This run uses the IHP SG13G2 PDK with a modified .lib file. The gates' delay, capacitance and power values were changed, so the results differ from those of the original IHP SG13G2. The other PDK files (.lef, .gds, wire RC) are unchanged.

==> src/rtl/ex_muldiv_if.sv <==
// Issue/result handshake bundle between the EX stage and the multiply/divide unit.
interface ex_muldiv_if #(parameter int XLEN = 32);
  logic            in_valid;
  logic            in_ready;
  logic [2:0]      op;
  logic [XLEN-1:0] rs1;
  logic [XLEN-1:0] rs2;
  logic [4:0]      rd_i;
  logic            flush;
  logic            out_valid;
  logic            out_ready;
  logic [XLEN-1:0] result;
  logic [4:0]      rd_o;
  logic            busy;

  modport master (
    output in_valid, op, rs1, rs2, rd_i, flush, out_ready,
    input  in_ready, out_valid, result, rd_o, busy
  );

  modport slave (
    input  in_valid, op, rs1, rs2, rd_i, flush, out_ready,
    output in_ready, out_valid, result, rd_o, busy
  );
endinterface

==> src/rtl/ex_muldiv_unit.sv <==
// RV32M/RV64M multi-cycle execute unit: pipelined multiply, radix-2 restoring divide.
// Define MULDIV_EARLY_OUT_EN to skip the dividend's leading zeros before iterating.
module ex_muldiv_unit #(
    parameter int XLEN       = 32,
    parameter int MUL_STAGES = 2
) (
    input logic        clk,
    input logic        rst,
    ex_muldiv_if.slave bus
);
    localparam int CW = $clog2(XLEN + 1);
    localparam logic [XLEN-1:0] MIN_NEG = {1'b1, {(XLEN-1){1'b0}}};

    typedef enum logic [2:0] {S_IDLE, S_MUL, S_DIV, S_FIX, S_DONE} state_t;

    state_t            state;
    logic [2:0]        op_q;
    logic [2*XLEN-1:0] prod;
    logic [XLEN-1:0]   quo, rem, dvs;
    logic [CW-1:0]     cnt;
    logic              neg_q, neg_r;

    logic              signed_div, sign_a, sign_b;
    logic [XLEN-1:0]   mag_a, mag_b;
    logic [2*XLEN-1:0] a_ext, b_ext, prod_in;
    logic [XLEN:0]     rem_sh;
    logic [XLEN-1:0]   rem_diff;
    logic              step_ge;

`ifdef MULDIV_EARLY_OUT_EN
    function automatic int clz(input logic [XLEN-1:0] v);
        int n;
        n = XLEN;
        for (int i = 0; i < XLEN; i++)
            if (v[i]) n = XLEN - 1 - i;
        return n;
    endfunction
`endif

    assign bus.in_ready = (state == S_IDLE);
    assign bus.busy     = (state != S_IDLE);

    // NOTE: every always_comb output is assigned unconditionally, so no latch can be inferred.
    always_comb begin
        signed_div = bus.op[2] & ~bus.op[0];
        sign_a     = signed_div & bus.rs1[XLEN-1];
        sign_b     = signed_div & bus.rs2[XLEN-1];
        mag_a      = sign_a ? -bus.rs1 : bus.rs1;
        mag_b      = sign_b ? -bus.rs2 : bus.rs2;
        // MULHU is the only op with an unsigned multiplicand; MULHSU/MULHU have unsigned multipliers.
        a_ext      = {{XLEN{(bus.op != 3'd3) & bus.rs1[XLEN-1]}}, bus.rs1};
        b_ext      = {{XLEN{~bus.op[1] & bus.rs2[XLEN-1]}}, bus.rs2};
        prod_in    = a_ext * b_ext;
        rem_sh     = {rem, quo[XLEN-1]};
        step_ge    = rem_sh >= {1'b0, dvs};
        rem_diff   = rem_sh[XLEN-1:0] - dvs;
    end

    // NOTE: sequential state uses non-blocking assignments so every register samples pre-edge values.
    always_ff @(posedge clk or negedge rst) begin
        if (!rst) begin
            state         <= S_IDLE;
            op_q          <= '0;
            prod          <= '0;
            quo           <= '0;
            rem           <= '0;
            dvs           <= '0;
            cnt           <= '0;
            neg_q         <= 1'b0;
            neg_r         <= 1'b0;
            bus.out_valid <= 1'b0;
            bus.result    <= '0;
            bus.rd_o      <= '0;
        end else if (bus.flush) begin
            state         <= S_IDLE;
            bus.out_valid <= 1'b0;
        end else begin
            unique case (state)
                S_IDLE: if (bus.in_valid) begin
                    op_q     <= bus.op;
                    bus.rd_o <= bus.rd_i;
                    if (!bus.op[2]) begin
                        if (MUL_STAGES == 1) begin
                            bus.result    <= (bus.op == 3'd0) ? prod_in[XLEN-1:0] : prod_in[2*XLEN-1:XLEN];
                            bus.out_valid <= 1'b1;
                            state         <= S_DONE;
                        end else begin
                            prod  <= prod_in;
                            cnt   <= CW'(MUL_STAGES - 2);
                            state <= S_MUL;
                        end
                    end else if (bus.rs2 == '0) begin
                        bus.result    <= bus.op[1] ? bus.rs1 : '1;
                        bus.out_valid <= 1'b1;
                        state         <= S_DONE;
                    end else if (signed_div && bus.rs1 == MIN_NEG && bus.rs2 == '1) begin
                        bus.result    <= bus.op[1] ? '0 : MIN_NEG;
                        bus.out_valid <= 1'b1;
                        state         <= S_DONE;
                    end else begin
                        dvs   <= mag_b;
                        rem   <= '0;
                        neg_q <= sign_a ^ sign_b;
                        neg_r <= sign_a;
`ifdef MULDIV_EARLY_OUT_EN
                        quo   <= mag_a << clz(mag_a);
                        cnt   <= CW'(XLEN - clz(mag_a));
                        state <= (mag_a == '0) ? S_FIX : S_DIV;
`else
                        quo   <= mag_a;
                        cnt   <= CW'(XLEN);
                        state <= S_DIV;
`endif
                    end
                end
                S_MUL: begin
                    if (cnt == '0) begin
                        bus.result    <= (op_q == 3'd0) ? prod[XLEN-1:0] : prod[2*XLEN-1:XLEN];
                        bus.out_valid <= 1'b1;
                        state         <= S_DONE;
                    end else begin
                        cnt <= cnt - 1'b1;
                    end
                end
                S_DIV: begin
                    rem <= step_ge ? rem_diff : rem_sh[XLEN-1:0];
                    quo <= {quo[XLEN-2:0], step_ge};
                    cnt <= cnt - 1'b1;
                    if (cnt == CW'(1)) state <= S_FIX;
                end
                S_FIX: begin
                    if (op_q[1]) bus.result <= neg_r ? -rem : rem;
                    else         bus.result <= neg_q ? -quo : quo;
                    bus.out_valid <= 1'b1;
                    state         <= S_DONE;
                end
                S_DONE: if (bus.out_ready) begin
                    bus.out_valid <= 1'b0;
                    state         <= S_IDLE;
                end
                default: state <= S_IDLE;
            endcase
        end
    end
endmodule
==> src/flat_wrapper.sv <==
// flat-port wrapper written by rule: the top's interface ports become plain ports
module ex_muldiv_unit_flat 
#(
    parameter int XLEN       = 32,
    parameter int MUL_STAGES = 2
)
  (clk, rst, bus_in_valid, bus_op, bus_rs1, bus_rs2, bus_rd_i, bus_flush, bus_out_ready, bus_in_ready, bus_out_valid, bus_result, bus_rd_o, bus_busy);
  ex_muldiv_if #(.XLEN(XLEN)) bus_i ();
  input logic clk;
  input logic rst;
  input wire logic [$bits(bus_i.in_valid)-1:0] bus_in_valid;
  input wire logic [$bits(bus_i.op)-1:0] bus_op;
  input wire logic [$bits(bus_i.rs1)-1:0] bus_rs1;
  input wire logic [$bits(bus_i.rs2)-1:0] bus_rs2;
  input wire logic [$bits(bus_i.rd_i)-1:0] bus_rd_i;
  input wire logic [$bits(bus_i.flush)-1:0] bus_flush;
  input wire logic [$bits(bus_i.out_ready)-1:0] bus_out_ready;
  output wire logic [$bits(bus_i.in_ready)-1:0] bus_in_ready;
  output wire logic [$bits(bus_i.out_valid)-1:0] bus_out_valid;
  output wire logic [$bits(bus_i.result)-1:0] bus_result;
  output wire logic [$bits(bus_i.rd_o)-1:0] bus_rd_o;
  output wire logic [$bits(bus_i.busy)-1:0] bus_busy;
  assign bus_i.in_valid = bus_in_valid;
  assign bus_i.op = bus_op;
  assign bus_i.rs1 = bus_rs1;
  assign bus_i.rs2 = bus_rs2;
  assign bus_i.rd_i = bus_rd_i;
  assign bus_i.flush = bus_flush;
  assign bus_i.out_ready = bus_out_ready;
  assign bus_in_ready = bus_i.in_ready;
  assign bus_out_valid = bus_i.out_valid;
  assign bus_result = bus_i.result;
  assign bus_rd_o = bus_i.rd_o;
  assign bus_busy = bus_i.busy;
  ex_muldiv_unit #(.XLEN(XLEN), .MUL_STAGES(MUL_STAGES)) u_core (.clk(clk), .rst(rst), .bus(bus_i));
endmodule
==> config.mk <==
export PLATFORM = ihp-sg13g2
export DESIGN_NAME = ex_muldiv_unit_flat
export DESIGN_NICKNAME = d
export VERILOG_FILES = /design/src/rtl/ex_muldiv_if.sv /design/src/rtl/ex_muldiv_unit.sv /design/src/flat_wrapper.sv
export SDC_FILE = /design/constraint.sdc
export NUM_CORES = 2
export LEC_CHECK = 0
export BUFFER_PORTS_ARGS = -buffer_cell sg13g2_buf_2
export CAP_MARGIN = 40
export CORE_UTILIZATION = 55
export CTS_CLUSTER_DIAMETER = 50
export DETAILED_ROUTE_END_ITERATION = 12
export HOLD_SLACK_MARGIN = 0.1
export LIB_FILES = /design/modified/sg13g2_stdcell_typ_1p20V_25C.lib
export PLACE_DENSITY = 0.78
export SKIP_LAST_GASP = 1
export SYNTH_ARGS = -nofsm -noshare
export SYNTH_HDL_FRONTEND = slang
export SYNTH_SLANG_ARGS = --single-unit
==> constraint.sdc <==
create_clock -name clk -period 8.5 [get_ports clk]
set_clock_uncertainty 0.1 [all_clocks]
set_input_delay 1.275 -clock clk [delete_from_list [all_inputs] [get_ports clk]]
set_output_delay 1.275 -clock clk [all_outputs]
set_load 0.03 [all_outputs]
==> ihp-sg13g2_excerpts/config.mk <==
# From ihp-sg13g2/config.mk (excerpt)
# The design's config.mk overrides what is set with ?=.
export DONT_USE_CELLS += \
sg13g2_lgcp_1 \
sg13g2_sighold \
sg13g2_slgcp_1 \
sg13g2_dfrbp_2
export IO_PLACER_V ?= Metal2
export IO_PLACER_H ?= Metal3
export CORE_MARGIN ?= 17.5
export PLACE_DENSITY ?= 0.65
export MIN_ROUTING_LAYER    ?= Metal2
export MAX_ROUTING_LAYER    ?= Metal5
==> ihp-sg13g2_excerpts/tech.lef <==
# From ihp-sg13g2/lef/sg13g2_tech.lef (excerpt)
LAYER Metal1
  TYPE ROUTING ;
  DIRECTION HORIZONTAL ;
  PITCH 0.42 ;
  WIDTH 0.16 ;
END Metal1
LAYER Metal2
  TYPE ROUTING ;
  DIRECTION VERTICAL ;
  PITCH 0.48 ;
  WIDTH 0.20 ;
END Metal2
LAYER Metal3
  TYPE ROUTING ;
  DIRECTION HORIZONTAL ;
  PITCH 0.42 ;
  WIDTH 0.20 ;
END Metal3
LAYER Metal4
  TYPE ROUTING ;
  DIRECTION VERTICAL ;
  PITCH 0.48 ;
  WIDTH 0.20 ;
END Metal4
LAYER Metal5
  TYPE ROUTING ;
  DIRECTION HORIZONTAL ;
  PITCH 0.42 ;
  WIDTH 0.20 ;
END Metal5
# From ihp-sg13g2/lef/sg13g2_stdcell.lef (excerpt)
SITE CoreSite
  CLASS CORE ;
  SIZE 0.48 BY 3.78 ;
END CoreSite
==> ihp-sg13g2_excerpts/setRC.tcl <==
# From ihp-sg13g2/setRC.tcl (excerpt)
# kohm/um and pF/um, for estimates until the routed wires are extracted.
set_layer_rc -layer Metal2 -resistance 2.53519E-03 -capacitance 1.69121E-04
set_layer_rc -layer Metal3 -resistance 1.54329E-03 -capacitance 1.82832E-04
set_layer_rc -layer Metal4 -resistance 6.31424E-04 -capacitance 1.66454E-04
set_layer_rc -layer Metal5 -resistance 6.84051E-04 -capacitance 8.57431E-05
set_wire_rc -signal -resistance 2.07259E-03 -capacitance 1.73072E-04
set_wire_rc -clock -resistance 2.48603E-03 -capacitance 1.44812E-04
==> ihp-sg13g2_excerpts/modified/cells.lib <==
/* modified .lib: these are not the original PDK's values */
/* Excerpt of the modified library that the flow read. It holds, for a selection of cell families,
   the type with the most total area after synthesis. Some cells of the worst setup path after
   synthesis are included. Some of that path's arcs have their delay table, with only the index
   points near the path's slews and loads. Of an arc's conditions, only those that set its delay on
   the path are kept. Further tables are examples, with their first few index points only.
   Everything else is left out. */
/* /design/modified/sg13g2_stdcell_typ_1p20V_25C.lib (modified) */
library (sg13g2_stdcell_typ_1p20V_25C) {
  delay_model : table_lookup;
  capacitive_load_unit (1,pf);
  leakage_power_unit : "1pW";
  time_unit : "1ns";
  voltage_unit : "1V";
  input_threshold_pct_fall : 50;
  input_threshold_pct_rise : 50;
  nom_voltage : 1.2;
  output_threshold_pct_fall : 50;
  output_threshold_pct_rise : 50;
  slew_lower_threshold_pct_fall : 20;
  slew_lower_threshold_pct_rise : 20;
  slew_upper_threshold_pct_fall : 80;
  slew_upper_threshold_pct_rise : 80;
  power_lut_template (POWER_7x7ds1) {
    variable_1 : input_transition_time;
    variable_2 : total_output_net_capacitance;
  }
  lu_table_template (TIMING_DELAY_7x7ds1) {
    variable_1 : input_net_transition;
    variable_2 : total_output_net_capacitance;
  }
  cell (sg13g2_a21oi_1) {
    area : 9.072;
    cell_leakage_power : 104.174;
    pin (Y) {
      direction : "output";
      function : "!((A1*A2)+B1)";
      max_capacitance : 0.3;
    }
    pin (A1) {
      direction : "input";
      capacitance : 0.00316462;
    }
    pin (A2) {
      direction : "input";
      capacitance : 0.00320196;
    }
    pin (B1) {
      direction : "input";
      capacitance : 0.0030222;
    }
  }
  cell (sg13g2_a21oi_2) {
    area : 14.5152;
    pin (Y) {
      direction : "output";
      function : "!((A1*A2)+B1)";
      max_capacitance : 0.6;
      timing () {
        related_pin : "A2";
        timing_sense : negative_unate;
        timing_type : combinational;
        cell_fall (TIMING_DELAY_7x7ds1) {
          index_1 ("0.0186, 0.0966");
          index_2 ("0.001, 0.0468, 0.078");
          values ( \
            "0.0411324, 0.139304, 0.204086", \
            "0.0693875, 0.177065, 0.242361" \
          );
        }
      }
    }
    pin (A1) {
      direction : "input";
      capacitance : 0.00610369;
    }
    pin (A2) {
      direction : "input";
      capacitance : 0.00638429;
    }
    pin (B1) {
      direction : "input";
      capacitance : 0.00592212;
    }
  }
  cell (sg13g2_a22oi_1) {
    area : 10.8486;
    pin (Y) {
      direction : "output";
      function : "!((A1*A2)+(B1*B2))";
      max_capacitance : 0.3;
      timing () {
        related_pin : "B1";
        timing_sense : negative_unate;
        timing_type : combinational;
        when : "(A1 * !A2)";
        cell_fall (TIMING_DELAY_7x7ds1) {
          index_1 ("0.0966, 0.174, 0.3294");
          index_2 ("0.001, 0.0234");
          values ( \
            "0.0657246, 0.171473", \
            "0.0815571, 0.20337", \
            "0.102973, 0.255636" \
          );
        }
      }
    }
    pin (A1) {
      direction : "input";
      capacitance : 0.00325879;
    }
    pin (A2) {
      direction : "input";
      capacitance : 0.00325047;
    }
    pin (B1) {
      direction : "input";
      capacitance : 0.00318976;
    }
    pin (B2) {
      direction : "input";
      capacitance : 0.00316616;
    }
  }
  cell (sg13g2_and2_1) {
    area : 9.072;
    cell_leakage_power : 130.73;
    pin (X) {
      direction : "output";
      function : "(A*B)";
      max_capacitance : 0.3;
      timing () {
        related_pin : "A";
        timing_sense : positive_unate;
        timing_type : combinational;
        cell_rise (TIMING_DELAY_7x7ds1) {
          index_1 ("0.0186, 0.0966");
          index_2 ("0.001, 0.0234, 0.039");
          values ( \
            "0.102098, 0.208026, 0.275329", \
            "0.15167, 0.259097, 0.326283" \
          );
        }
      }
    }
    pin (A) {
      direction : "input";
      capacitance : 0.00231373;
    }
    pin (B) {
      direction : "input";
      capacitance : 0.00230787;
    }
  }
  cell (sg13g2_buf_1) {
    area : 7.2576;
    cell_leakage_power : 98.1821;
    pin (X) {
      direction : "output";
      function : "A";
      max_capacitance : 0.3;
    }
    pin (A) {
      direction : "input";
      capacitance : 0.00210495;
    }
  }
  cell (sg13g2_buf_2) {
    area : 9.072;
    pin (X) {
      direction : "output";
      function : "A";
      max_capacitance : 0.6;
      timing () {
        related_pin : "A";
        timing_sense : positive_unate;
        timing_type : combinational;
        cell_rise (TIMING_DELAY_7x7ds1) {
          index_1 ("0.0186, 0.0966");
          index_2 ("0.001, 0.0468");
          values ( \
            "0.0527042, 0.11863", \
            "0.0878979, 0.15484" \
          );
        }
      }
    }
    pin (A) {
      direction : "input";
      capacitance : 0.00243591;
    }
  }
  cell (sg13g2_dfrbpq_1) {
    area : 48.9888;
    cell_leakage_power : 627.935;
    pin (Q) {
      direction : "output";
      function : "IQ";
      max_capacitance : 0.3;
      timing () {
        related_pin : "CLK";
        timing_sense : non_unate;
        timing_type : rising_edge;
        cell_rise (TIMING_DELAY_7x7ds1) {
          index_1 ("0.0186, 0.0966, 0.174");
          index_2 ("0.001, 0.0234");
          values ( \
            "0.146933, 0.208263", \
            "0.18225, 0.24412", \
            "0.206379, 0.268135" \
          );
        }
      }
    }
    pin (CLK) {
      direction : "input";
      capacitance : 0.00254811;
    }
    pin (D) {
      direction : "input";
      capacitance : 0.00130605;
    }
    pin (RESET_B) {
      direction : "input";
      capacitance : 0.00467973;
    }
    ff (IQ,IQN) {
      clear : "RESET_B'";
      clocked_on : "CLK";
      next_state : "D";
    }
  }
  cell (sg13g2_inv_1) {
    area : 5.4432;
    cell_leakage_power : 47.8824;
    pin (Y) {
      direction : "output";
      function : "!(A)";
      max_capacitance : 0.3;
      timing () {
        related_pin : "A";
        timing_sense : negative_unate;
        timing_type : combinational;
        cell_rise (TIMING_DELAY_7x7ds1) {
          index_1 ("0.0186, 0.0966, 0.174");
          index_2 ("0.001, 0.0234");
          values ( \
            "0.0259115, 0.10697", \
            "0.0501901, 0.160498", \
            "0.0623187, 0.202898" \
          );
        }
      }
    }
    pin (A) {
      direction : "input";
      capacitance : 0.00252336;
    }
  }
  cell (sg13g2_mux2_1) {
    area : 18.144;
    cell_leakage_power : 300.534;
    pin (X) {
      direction : "output";
      function : "(!S*A0)+(S*A1)";
      max_capacitance : 0.3;
      timing () {
        related_pin : "A0";
        timing_sense : positive_unate;
        timing_type : combinational;
        cell_rise (TIMING_DELAY_7x7ds1) {
          index_1 ("0.0186, 0.0966");
          index_2 ("0.001, 0.0234");
          values ( \
            "0.128308, 0.243", \
            "0.185985, 0.301217" \
          );
        }
      }
    }
    pin (A0) {
      direction : "input";
      capacitance : 0.00197419;
    }
    pin (A1) {
      direction : "input";
      capacitance : 0.00204807;
    }
    pin (S) {
      direction : "input";
      capacitance : 0.00358572;
    }
  }
  cell (sg13g2_nand2_1) {
    area : 7.2576;
    cell_leakage_power : 75.5584;
    pin (Y) {
      direction : "output";
      function : "!(A*B)";
      max_capacitance : 0.3;
      internal_power () {
        related_pin : "B";
        rise_power (POWER_7x7ds1) {
          index_1 ("0.0186, 0.0966, 0.174");
          index_2 ("0.001, 0.0234, 0.039");
          values ( \
            "0.00126598, 0.00136173, 0.00134571", \
            "0.00116697, 0.00127338, 0.00127676", \
            "0.00124248, 0.00123336, 0.00125745" \
          );
        }
      }
    }
    pin (A) {
      direction : "input";
      capacitance : 0.00245304;
    }
    pin (B) {
      direction : "input";
      capacitance : 0.0025314;
    }
  }
  cell (sg13g2_nand3_1) {
    area : 9.072;
    pin (Y) {
      direction : "output";
      function : "!(A*B*C)";
      max_capacitance : 0.3;
      timing () {
        related_pin : "A";
        timing_sense : negative_unate;
        timing_type : combinational;
        cell_fall (TIMING_DELAY_7x7ds1) {
          index_1 ("0.0966, 0.174");
          index_2 ("0.001, 0.0234, 0.039");
          values ( \
            "0.0791395, 0.247472, 0.354168", \
            "0.0976218, 0.287655, 0.396462" \
          );
        }
      }
    }
    pin (A) {
      direction : "input";
      capacitance : 0.0024478;
    }
    pin (B) {
      direction : "input";
      capacitance : 0.00255807;
    }
    pin (C) {
      direction : "input";
      capacitance : 0.00253229;
    }
  }
  cell (sg13g2_nor2_1) {
    area : 7.2576;
    cell_leakage_power : 118.581;
    pin (Y) {
      direction : "output";
      function : "!(A+B)";
      max_capacitance : 0.3;
    }
    pin (A) {
      direction : "input";
      capacitance : 0.0022197;
    }
    pin (B) {
      direction : "input";
      capacitance : 0.00213091;
    }
  }
  cell (sg13g2_nor3_1) {
    area : 9.072;
    pin (Y) {
      direction : "output";
      function : "!(A+B+C)";
      max_capacitance : 0.3;
      timing () {
        related_pin : "B";
        timing_sense : negative_unate;
        timing_type : combinational;
        cell_fall (TIMING_DELAY_7x7ds1) {
          index_1 ("0.174, 0.3294");
          index_2 ("0.001, 0.0234, 0.039");
          values ( \
            "0.117787, 0.261863, 0.331063", \
            "0.152584, 0.349567, 0.43789" \
          );
        }
      }
    }
    pin (A) {
      direction : "input";
      capacitance : 0.00219802;
    }
    pin (B) {
      direction : "input";
      capacitance : 0.00220625;
    }
    pin (C) {
      direction : "input";
      capacitance : 0.00211609;
    }
  }
  cell (sg13g2_o21ai_1) {
    area : 9.072;
    cell_leakage_power : 117.775;
    pin (Y) {
      direction : "output";
      function : "!((A1+A2)*B1)";
      max_capacitance : 0.3;
      timing () {
        related_pin : "A2";
        timing_sense : negative_unate;
        timing_type : combinational;
        cell_rise (TIMING_DELAY_7x7ds1) {
          index_1 ("0.0186, 0.0966");
          index_2 ("0.001, 0.0234");
          values ( \
            "0.0672564, 0.248819", \
            "0.101082, 0.289791" \
          );
        }
      }
      internal_power () {
        related_pin : "B1";
        rise_power (POWER_7x7ds1) {
          index_1 ("0.0186, 0.0966, 0.174");
          index_2 ("0.001, 0.0234");
          values ( \
            "0.0012083, 0.00157471", \
            "0.00109887, 0.00140631", \
            "0.00120466, 0.00130311" \
          );
        }
      }
    }
    pin (A1) {
      direction : "input";
      capacitance : 0.0023938;
    }
    pin (A2) {
      direction : "input";
      capacitance : 0.00237183;
    }
    pin (B1) {
      direction : "input";
      capacitance : 0.00227884;
    }
  }
  cell (sg13g2_or2_1) {
    area : 9.072;
    cell_leakage_power : 97.6607;
    pin (X) {
      direction : "output";
      function : "(A+B)";
      max_capacitance : 0.3;
      timing () {
        related_pin : "A";
        timing_sense : positive_unate;
        timing_type : combinational;
        cell_rise (TIMING_DELAY_7x7ds1) {
          index_1 ("0.0186, 0.0966, 0.174");
          index_2 ("0.001, 0.0234, 0.039");
          values ( \
            "0.076095, 0.16516, 0.223795", \
            "0.126266, 0.216038, 0.274744", \
            "0.158621, 0.249566, 0.308217" \
          );
        }
      }
    }
    pin (A) {
      direction : "input";
      capacitance : 0.00202437;
    }
    pin (B) {
      direction : "input";
      capacitance : 0.00188364;
    }
  }
  cell (sg13g2_xnor2_1) {
    area : 14.5152;
    cell_leakage_power : 214.244;
    pin (Y) {
      direction : "output";
      function : "!(A^B)";
      max_capacitance : 0.3;
      internal_power () {
        related_pin : "B";
        rise_power (POWER_7x7ds1) {
          index_1 ("0.0186, 0.0966");
          index_2 ("0.001, 0.0234, 0.039");
          values ( \
            "0.00715919, 0.00712944, 0.00696702", \
            "0.00685572, 0.00699761, 0.00696313" \
          );
        }
      }
    }
    pin (A) {
      direction : "input";
      capacitance : 0.00579044;
    }
    pin (B) {
      direction : "input";
      capacitance : 0.00524096;
    }
  }
  cell (sg13g2_xor2_1) {
    area : 14.5152;
    pin (X) {
      direction : "output";
      function : "(A^B)";
      max_capacitance : 0.3;
      timing () {
        related_pin : "A";
        timing_sense : non_unate;
        timing_type : combinational;
        cell_rise (TIMING_DELAY_7x7ds1) {
          index_1 ("0.0186, 0.0966");
          index_2 ("0.001, 0.0234");
          values ( \
            "0.103945, 0.337481", \
            "0.154591, 0.396068" \
          );
        }
      }
    }
    pin (A) {
      direction : "input";
      capacitance : 0.00591763;
    }
    pin (B) {
      direction : "input";
      capacitance : 0.00528968;
    }
  }
}
Results with the modified .lib:
Word-level counts from Yosys, hierarchy flattened
Cells that the tools add are included.
{ "word_totals": {"rom_bits": 0, "inputBits": 77, "regBits": 212, "mem_count": 0, "latchBits": 0, "mem_bits_rw": 0, "elab_cells": 122} }
{ "classes": {"n_shift": 0, "n_reduce_logical": 19, "n_bitwise": 12, "n_mul": 1, "order_cmp": 1, "n_eq_ne": 23, "mux": 48, "div": 0, "addsub": 6} }
{ "op_table": {"columns": ["operator", "count"], "rows": [
  ["$mux 32", 22],
  ["$neg 32->32", 4],
  ["$pmux 32 s2", 2],
  ["$pmux 32 s3", 1],
  ["$eq 32x32->1 const B", 2],
  ["$mul 33x33->64", 1],
  ["$ge 33x32->1", 1],
  ["$logic_not 32->1", 1],
  ["$sub 32x32->32", 1],
  ["$mux 6", 5],
  ["$reduce_and 6->1", 5],
  ["$mux 3", 8],
  ["$pmux 6 s3", 1],
  ["$ne 3x3->1 const B", 5],
  ["$pmux 3 s5", 1],
  ["$ne 2x2->1 const B", 5],
  ["$ne 3x2->1 const B", 3],
  ["$reduce_bool 3->1", 3],
  ["$reduce_and 4->1", 2],
  ["$mux 1", 7],
  ["$eq 3x2->1 const B", 2],
  ["$eq 6x1->1 const B", 1],
  ["$logic_not 3->1", 2],
  ["$logic_not 6->1", 1],
  ["14 further kinds", 24]
]} }

Logic depth before layout (Yosys ltp)
{ "logic_depth": {"ltp_word": 10, "mapped_depth": 53} }

Worst setup path before layout
OpenSTA, ideal clock, no wires.
{ "synth_path": {"path_kind": "input -> register", "from": "input port bus_rs2[0]", "to": "register u_core.prod[62]", "arrival_time_ns": 8.264, "setup_slack_ns": 0.018, "setup_ns": 0.119, "cell_stages": 37, "path_cell_list": "buf_2 > nand2_1 > xor2_1 > xnor2_1 > nor3_1 > nor4_1 > xnor2_1 > xnor2_1 > xnor2_1 > xnor2_1 > xnor2_1 > xnor2_1 > xor2_1 > xnor2_1 > nor4_1 > a221oi_1 > buf_2 > or4_1 > a21oi_2 > a221oi_1 > nor3_2 > o21ai_1 > a221oi_1 > nor4_2 > o21ai_1 > buf_4 > a21oi_2 > o21ai_1 > buf_4 > a21oi_2 > o21ai_1 > nand3_1 > o21ai_1 > a22oi_1 > o21ai_1 > xnor2_1 > o21ai_1"} }
{ "synth_via": {"elab_chain_cells": 1} }
{ "synth_rtl": {"columns": ["element", "line", "text"], "rows": [
  ["start, declared", "flat_wrapper.sv:14", "input wire logic [$bits(bus_i.rs2)-1:0] bus_rs2;"],
  ["$mul 33x33->64", "ex_muldiv_unit.sv:53", "prod_in = a_ext * b_ext;"],
  ["end signal, assigned", "ex_muldiv_unit.sv:88", "prod <= prod_in;"],
  ["end, declared", "ex_muldiv_unit.sv:18", "logic [2*XLEN-1:0] prod;"]
]} }
Every way passes these cells.
A chain may end at the register's enable or synchronous reset.

Final worst setup path
{ "layout_path": {"from": "input port bus_rs2[20]", "to": "register u_core.prod[34]"} }
Same word-level chain as after synthesis.

The excerpt's cells in the synthesized netlist
{ "synth_cells_by_type": {"columns": ["cell", "count", "area_um2"], "rows": [
  ["xnor2_1", 1789, 25967.7],
  ["nand2_1", 1960, 14224.9],
  ["o21ai_1", 1215, 11022.5],
  ["dfrbpq_1", 212, 10385.6],
  ["buf_1", 1407, 10211.4],
  ["xor2_1", 616, 8941.4],
  ["a21oi_1", 713, 6468.3],
  ["nor2_1", 830, 6023.8],
  ["a22oi_1", 287, 3113.5],
  ["and2_1", 300, 2721.6],
  ["or2_1", 261, 2367.8],
  ["nand3_1", 200, 1814.4],
  ["buf_2", 183, 1660.2],
  ["mux2_1", 89, 1614.8],
  ["nor3_1", 156, 1415.2],
  ["inv_1", 244, 1328.1],
  ["a21oi_2", 3, 43.5],
  ["other types (19)", 1290, 14947.0],
  ["all cells", 11755, 124271.9]
]} }

Cell delays on the worst setup path before layout
OpenSTA, ideal clock, no wires.
{ "synth_launch": {"path_kind": "input -> register", "port_arrival_ns": 1.2750} }
{ "synth_arcs": {"columns": ["cell", "pins", "edges", "in_slew_ns", "fanout", "output_load_pF", "arc_delay_ns", "t_out_ns"], "rows": [
  ["buf_2", "A to X", "rise to rise", 0.0000, 10, 0.0245, 0.0781, 1.3531],
  ["nand2_1", "A to Y", "rise to fall", 0.0566, 2, 0.0080, 0.0838, 1.4368],
  ["xor2_1", "A to X", "fall to rise", 0.0718, 2, 0.0106, 0.2413, 1.6781],
  ["xnor2_1", "B to Y", "rise to rise", 0.2081, 4, 0.0145, 0.3508, 2.0289],
  ["nor3_1", "B to Y", "rise to fall", 0.3052, 1, 0.0022, 0.1573, 2.1862],
  ["nor4_1", "A to Y", "fall to rise", 0.1184, 2, 0.0106, 0.4311, 2.6174],
  ["xnor2_1", "B to Y", "rise to rise", 0.3961, 3, 0.0114, 0.3891, 3.0065],
  ["xnor2_1", "A to Y", "rise to rise", 0.3214, 1, 0.0053, 0.2972, 3.3036],
  ["xnor2_1", "B to Y", "rise to rise", 0.1889, 3, 0.0103, 0.2874, 3.5911],
  ["xnor2_1", "A to Y", "rise to rise", 0.2438, 4, 0.0180, 0.4074, 3.9984],
  ["xnor2_1", "A to Y", "rise to rise", 0.3444, 2, 0.0089, 0.3283, 4.3267],
  ["xnor2_1", "A to Y", "rise to rise", 0.2498, 2, 0.0091, 0.2978, 4.6245],
  ["[... 13 more ...]", null, null, null, null, null, null, null],
  ["buf_4", "A to X", "rise to rise", 0.0945, 3, 0.0150, 0.1157, 7.0443],
  ["a21oi_2", "A1 to Y", "rise to fall", 0.0333, 3, 0.0104, 0.0625, 7.1068],
  ["o21ai_1", "A1 to Y", "fall to rise", 0.0615, 1, 0.0036, 0.1160, 7.2228],
  ["buf_4", "A to X", "rise to rise", 0.0869, 5, 0.0223, 0.1175, 7.3403],
  ["a21oi_2", "A2 to Y", "rise to fall", 0.0393, 1, 0.0023, 0.0516, 7.3919],
  ["o21ai_1", "A1 to Y", "fall to rise", 0.0347, 2, 0.0053, 0.1186, 7.5105],
  ["nand3_1", "A to Y", "rise to fall", 0.1047, 2, 0.0048, 0.1096, 7.6201],
  ["o21ai_1", "A1 to Y", "fall to rise", 0.0882, 2, 0.0058, 0.1458, 7.7659],
  ["a22oi_1", "B1 to Y", "rise to fall", 0.1131, 1, 0.0022, 0.0751, 7.8410],
  ["o21ai_1", "A2 to Y", "fall to rise", 0.0903, 1, 0.0058, 0.1389, 7.9799],
  ["xnor2_1", "A to Y", "rise to rise", 0.1176, 1, 0.0025, 0.2023, 8.1823],
  ["o21ai_1", "A2 to Y", "rise to fall", 0.1369, 1, 0.0013, 0.0814, 8.2637]
]} }
{ "synth_capture": {"arrival_time_ns": 8.2637, "required_ns": 8.2815, "setup_slack_ns": 0.0178} }

Results with the modified .lib:
==> metrics.csv <==
stage,metric,value,unit
outcome,outcome,finished with violations,
outcome,failed_checks,negative setup slack,
drt,drc,0,
cells_and_area,fin_util,0.651,
floorplan,fp.dieW,510,µm
synth,syn_area,0.124,mm²
setup_path,worstPathRequired,8520,ps
drt,wl_metal4,55400,µm
global_route,grt_antenna_before_repair,0,
clocking,cts_tree,done,
cells_and_area,area_growth,17.5,%
drt,final_antenna_net_count,0,
floorplan,floorplan.die_area,0.260,mm²
drt,drt_pre_antenna_iters,6,
drt,drt_iter0_markers,8163,
setup_path,criticalPathCategory,input port to flop,
timing,fin_crit_sh,1.06,
floorplan,coreArea,0.224,mm²
timing,setup_ws,-527,ps
timing,drv_fanout,0,
timing,clock.fmax,0.111,GHz
global_route,grt_use_metal3,0.245,
clocking,clkSlewWorstSetupHoldPaths,20,ps
global_route,grt_overflow_total,0,
job,max_cap_viol_count,0,
cells_and_area,final_cells,14100,
floorplan,rows,125,
place,post_dp_cell_area,0.139,mm²
setup_path,critPathCaptureType,flop,
place,dp.cells,13600,
setup_path,arrival,9050,ps
global_route,grtUsagemetal4,0.0399,
synth,yosys_register_bits,212,
setup_path,start_kind,input port,
cells_and_area,fillers,11800,
timing,fin_tns_setup,-3340,ps
global_route,use_metal2,0.396,
setup_path,slowest_stage,xnor2_1,
cells_and_area,finalInstanceArea,0.146,mm²
drt,totalWireLength,358000,µm
clocking,clockBufferDepth,3,
drt,avgViaCountPerCell,6.35,
drt,wl_metal3,144000,µm
drt,num_vias,89800,
setup_path,max_stage_delay,370,ps
floorplan,start_util,0.554,
drt,routedWlPerCell,25.3,µm
floorplan,die_h,510,µm
synth,synth_top_cell_by_area,xnor2_1,
setup_path,critPathMaxFanout,3,
global_route,grt_pass1_wl,530000,µm
synth,yosysWarnings,1,
place,port-buffer-count,116,
place,finalWeightedCongestion,0.577,
place,hpwl,301000,µm
synth,synth_commonest_cells,"1,960 x nand2_1, 1,789 x xnor2_1, 1,407 x buf_1",
synth,synth_top_area_share,0.209,
timing,rsz0062_at_grt,yes,
clocking,ctsHoldBuffers,0,
clocking,cts_root_buf,buf_16,
drt,routedLengthmetal2,158000,µm
timing,setup_viol,11,
timing,slew_headroom,0.566,
synth,seq_area_frac_synth,0.0836,
clocking,cts.sinks,212,
synth,synth_nets,11800,
floorplan,nWellTaps,0,
global_route,grt_max_degree,9,
timing,tightest_slew,1090,ps
clocking,h-tree-depth,3,
synth,yosys.cell_types.count,36,
global_route,track_usage,0.166,
timing,period_minus_slack,9030,ps
synth,synth_most_common_cell,nand2_1,
synth,syn_area_per_cell,10.6,µm²
global_route,grt_pass1_vias,78900,
cells_and_area,n_antenna_cell,0,
synth,synth_area_leaders,"xnor2_1 21%, nand2_1 11%, o21ai_1 8.9%",
clocking,numCtsBuffers,39,
floorplan,io_pins,117,
timing,hold_violations,0,
cells_and_area,drive_gt1_frac,0.0722,
synth,synth_flop_cell,dfrbpq_1,
clocking,insertion_delay,240,ps
synth,syn_inst,11800,
cells_and_area,nets,14200,
global_route,busiest_layer,Metal2,
setup_path,worst_path_most_repeated_cell,buf_1,
timing,report.final.slew_viol_count,0,
min_path,hp-class,flop to flop,
[final timing paths]
check	slack (ps)	cells past startpoint	endpoint	startpoint
max	-530	67	u_core.prod[34]$_DFFE_PN0P_	bus_rs2[20]
min	170	2	u_core.prod[4]$_DFFE_PN0P_	u_core.prod[4]$_DFFE_PN0P_
min in group asynchronous	1140	1	u_core.bus.result[3]$_DFFE_PN0P_	rst
max in group asynchronous	5610	8	u_core.quo[3]$_DFFE_PN0P_	rst
min reg2reg	170	2	u_core.prod[4]$_DFFE_PN0P_	u_core.prod[4]$_DFFE_PN0P_
max reg2reg	1780	37	u_core.rem[7]$_DFFE_PN0P_	u_core.rem[0]$_DFFE_PN0P_
[per-layer routing]
metal | part of all wire | up-vias
Metal2 | 0.44 | 39800
Metal1 | - | 43000
Metal3 | 0.40 | 6802
Metal5 | 0.0028 | -
Metal4 | 0.15 | 175
[cell usage in the layout (no fill, tap or decap), types with 261 or more instances in the layout]
cell and n:
a21oi_1 697, a22oi_1 287, and2_1 299, buf_1 3093, buf_2 716, nand2_1 1943, nor2_1 807, o21ai_1 1215
or2_1 261, xnor2_1 1789, xor2_1 616
[kinds of logic after synthesis]
group / after synthesis / share of synthesized area
AO/OA/AOI/OAI: 2567 / 0.203
XOR/XNOR: 2405 / 0.281
buffers and inverters: 1871 / 0.111
flip-flops: 212 / 0.0836
multiplexers: 89 / 0.0130
AND/OR/NAND/NOR: 4611 / 0.308
[layout make-up]
| type | count | area [µm²] | area share |
|---|---|---|---|
| Timing Repair Buffer | 3954 | 31700 | 0.217 |
| Sequential cell | 212 | 10400 | 0.0711 |
| Clock buffer | 46 | 2000 | 0.0137 |
| Inverter | 245 | 1340 | 0.00917 |
| Multi-Input combinational cell | 9672 | 101000 | 0.689 |
| Clock inverter | 4 | 29.0 | 0.000199 |
[critical path, delay by kind of cell]
kind | cells | cell delay, ps
and+or+nand+nor | 3 | 440
muxes | 1 | 240
xor gates and xnor gates | 12 | 2990
AOI/OAI and AO/OA | 1 | 200
buffers and inverters | 50 | 3910
[registers in the layout (all words and copies together) (netlist names)]
name                  flops
u_core.neg_q              1
u_core.neg_r              1
u_core.cnt                6
u_core.state              3
u_core.prod              64
u_core.bus.result        32
u_core.bus.rd_o           5
u_core.op_q               3
u_core.dvs               32
u_core.bus.out_valid      1
u_core.rem               32
u_core.quo               32
[through the flow]
step | worst slack, ps | hold slack, ps
2_1_floorplan | 17.8 | 151
3_3_place_gp | -929 | 161
3_5_place_dp | -1130 | 166
4_1_cts | -48.6 | 173
5_1_grt | -970 | 192
6_report | -527 | 173
[what timing repair did]
item	4_1_cts	5_1_grt
pin swaps	236	351
hold endpoints to repair	0	0
gates resized for setup	59	145
gates cloned	0	0
endpoints found under the setup margin	17	31
setup buffers	274	251
Power is left out: the tool's default activity adds up to more than one toggle a clock period on the data nets, which glitch-free logic cannot reach.
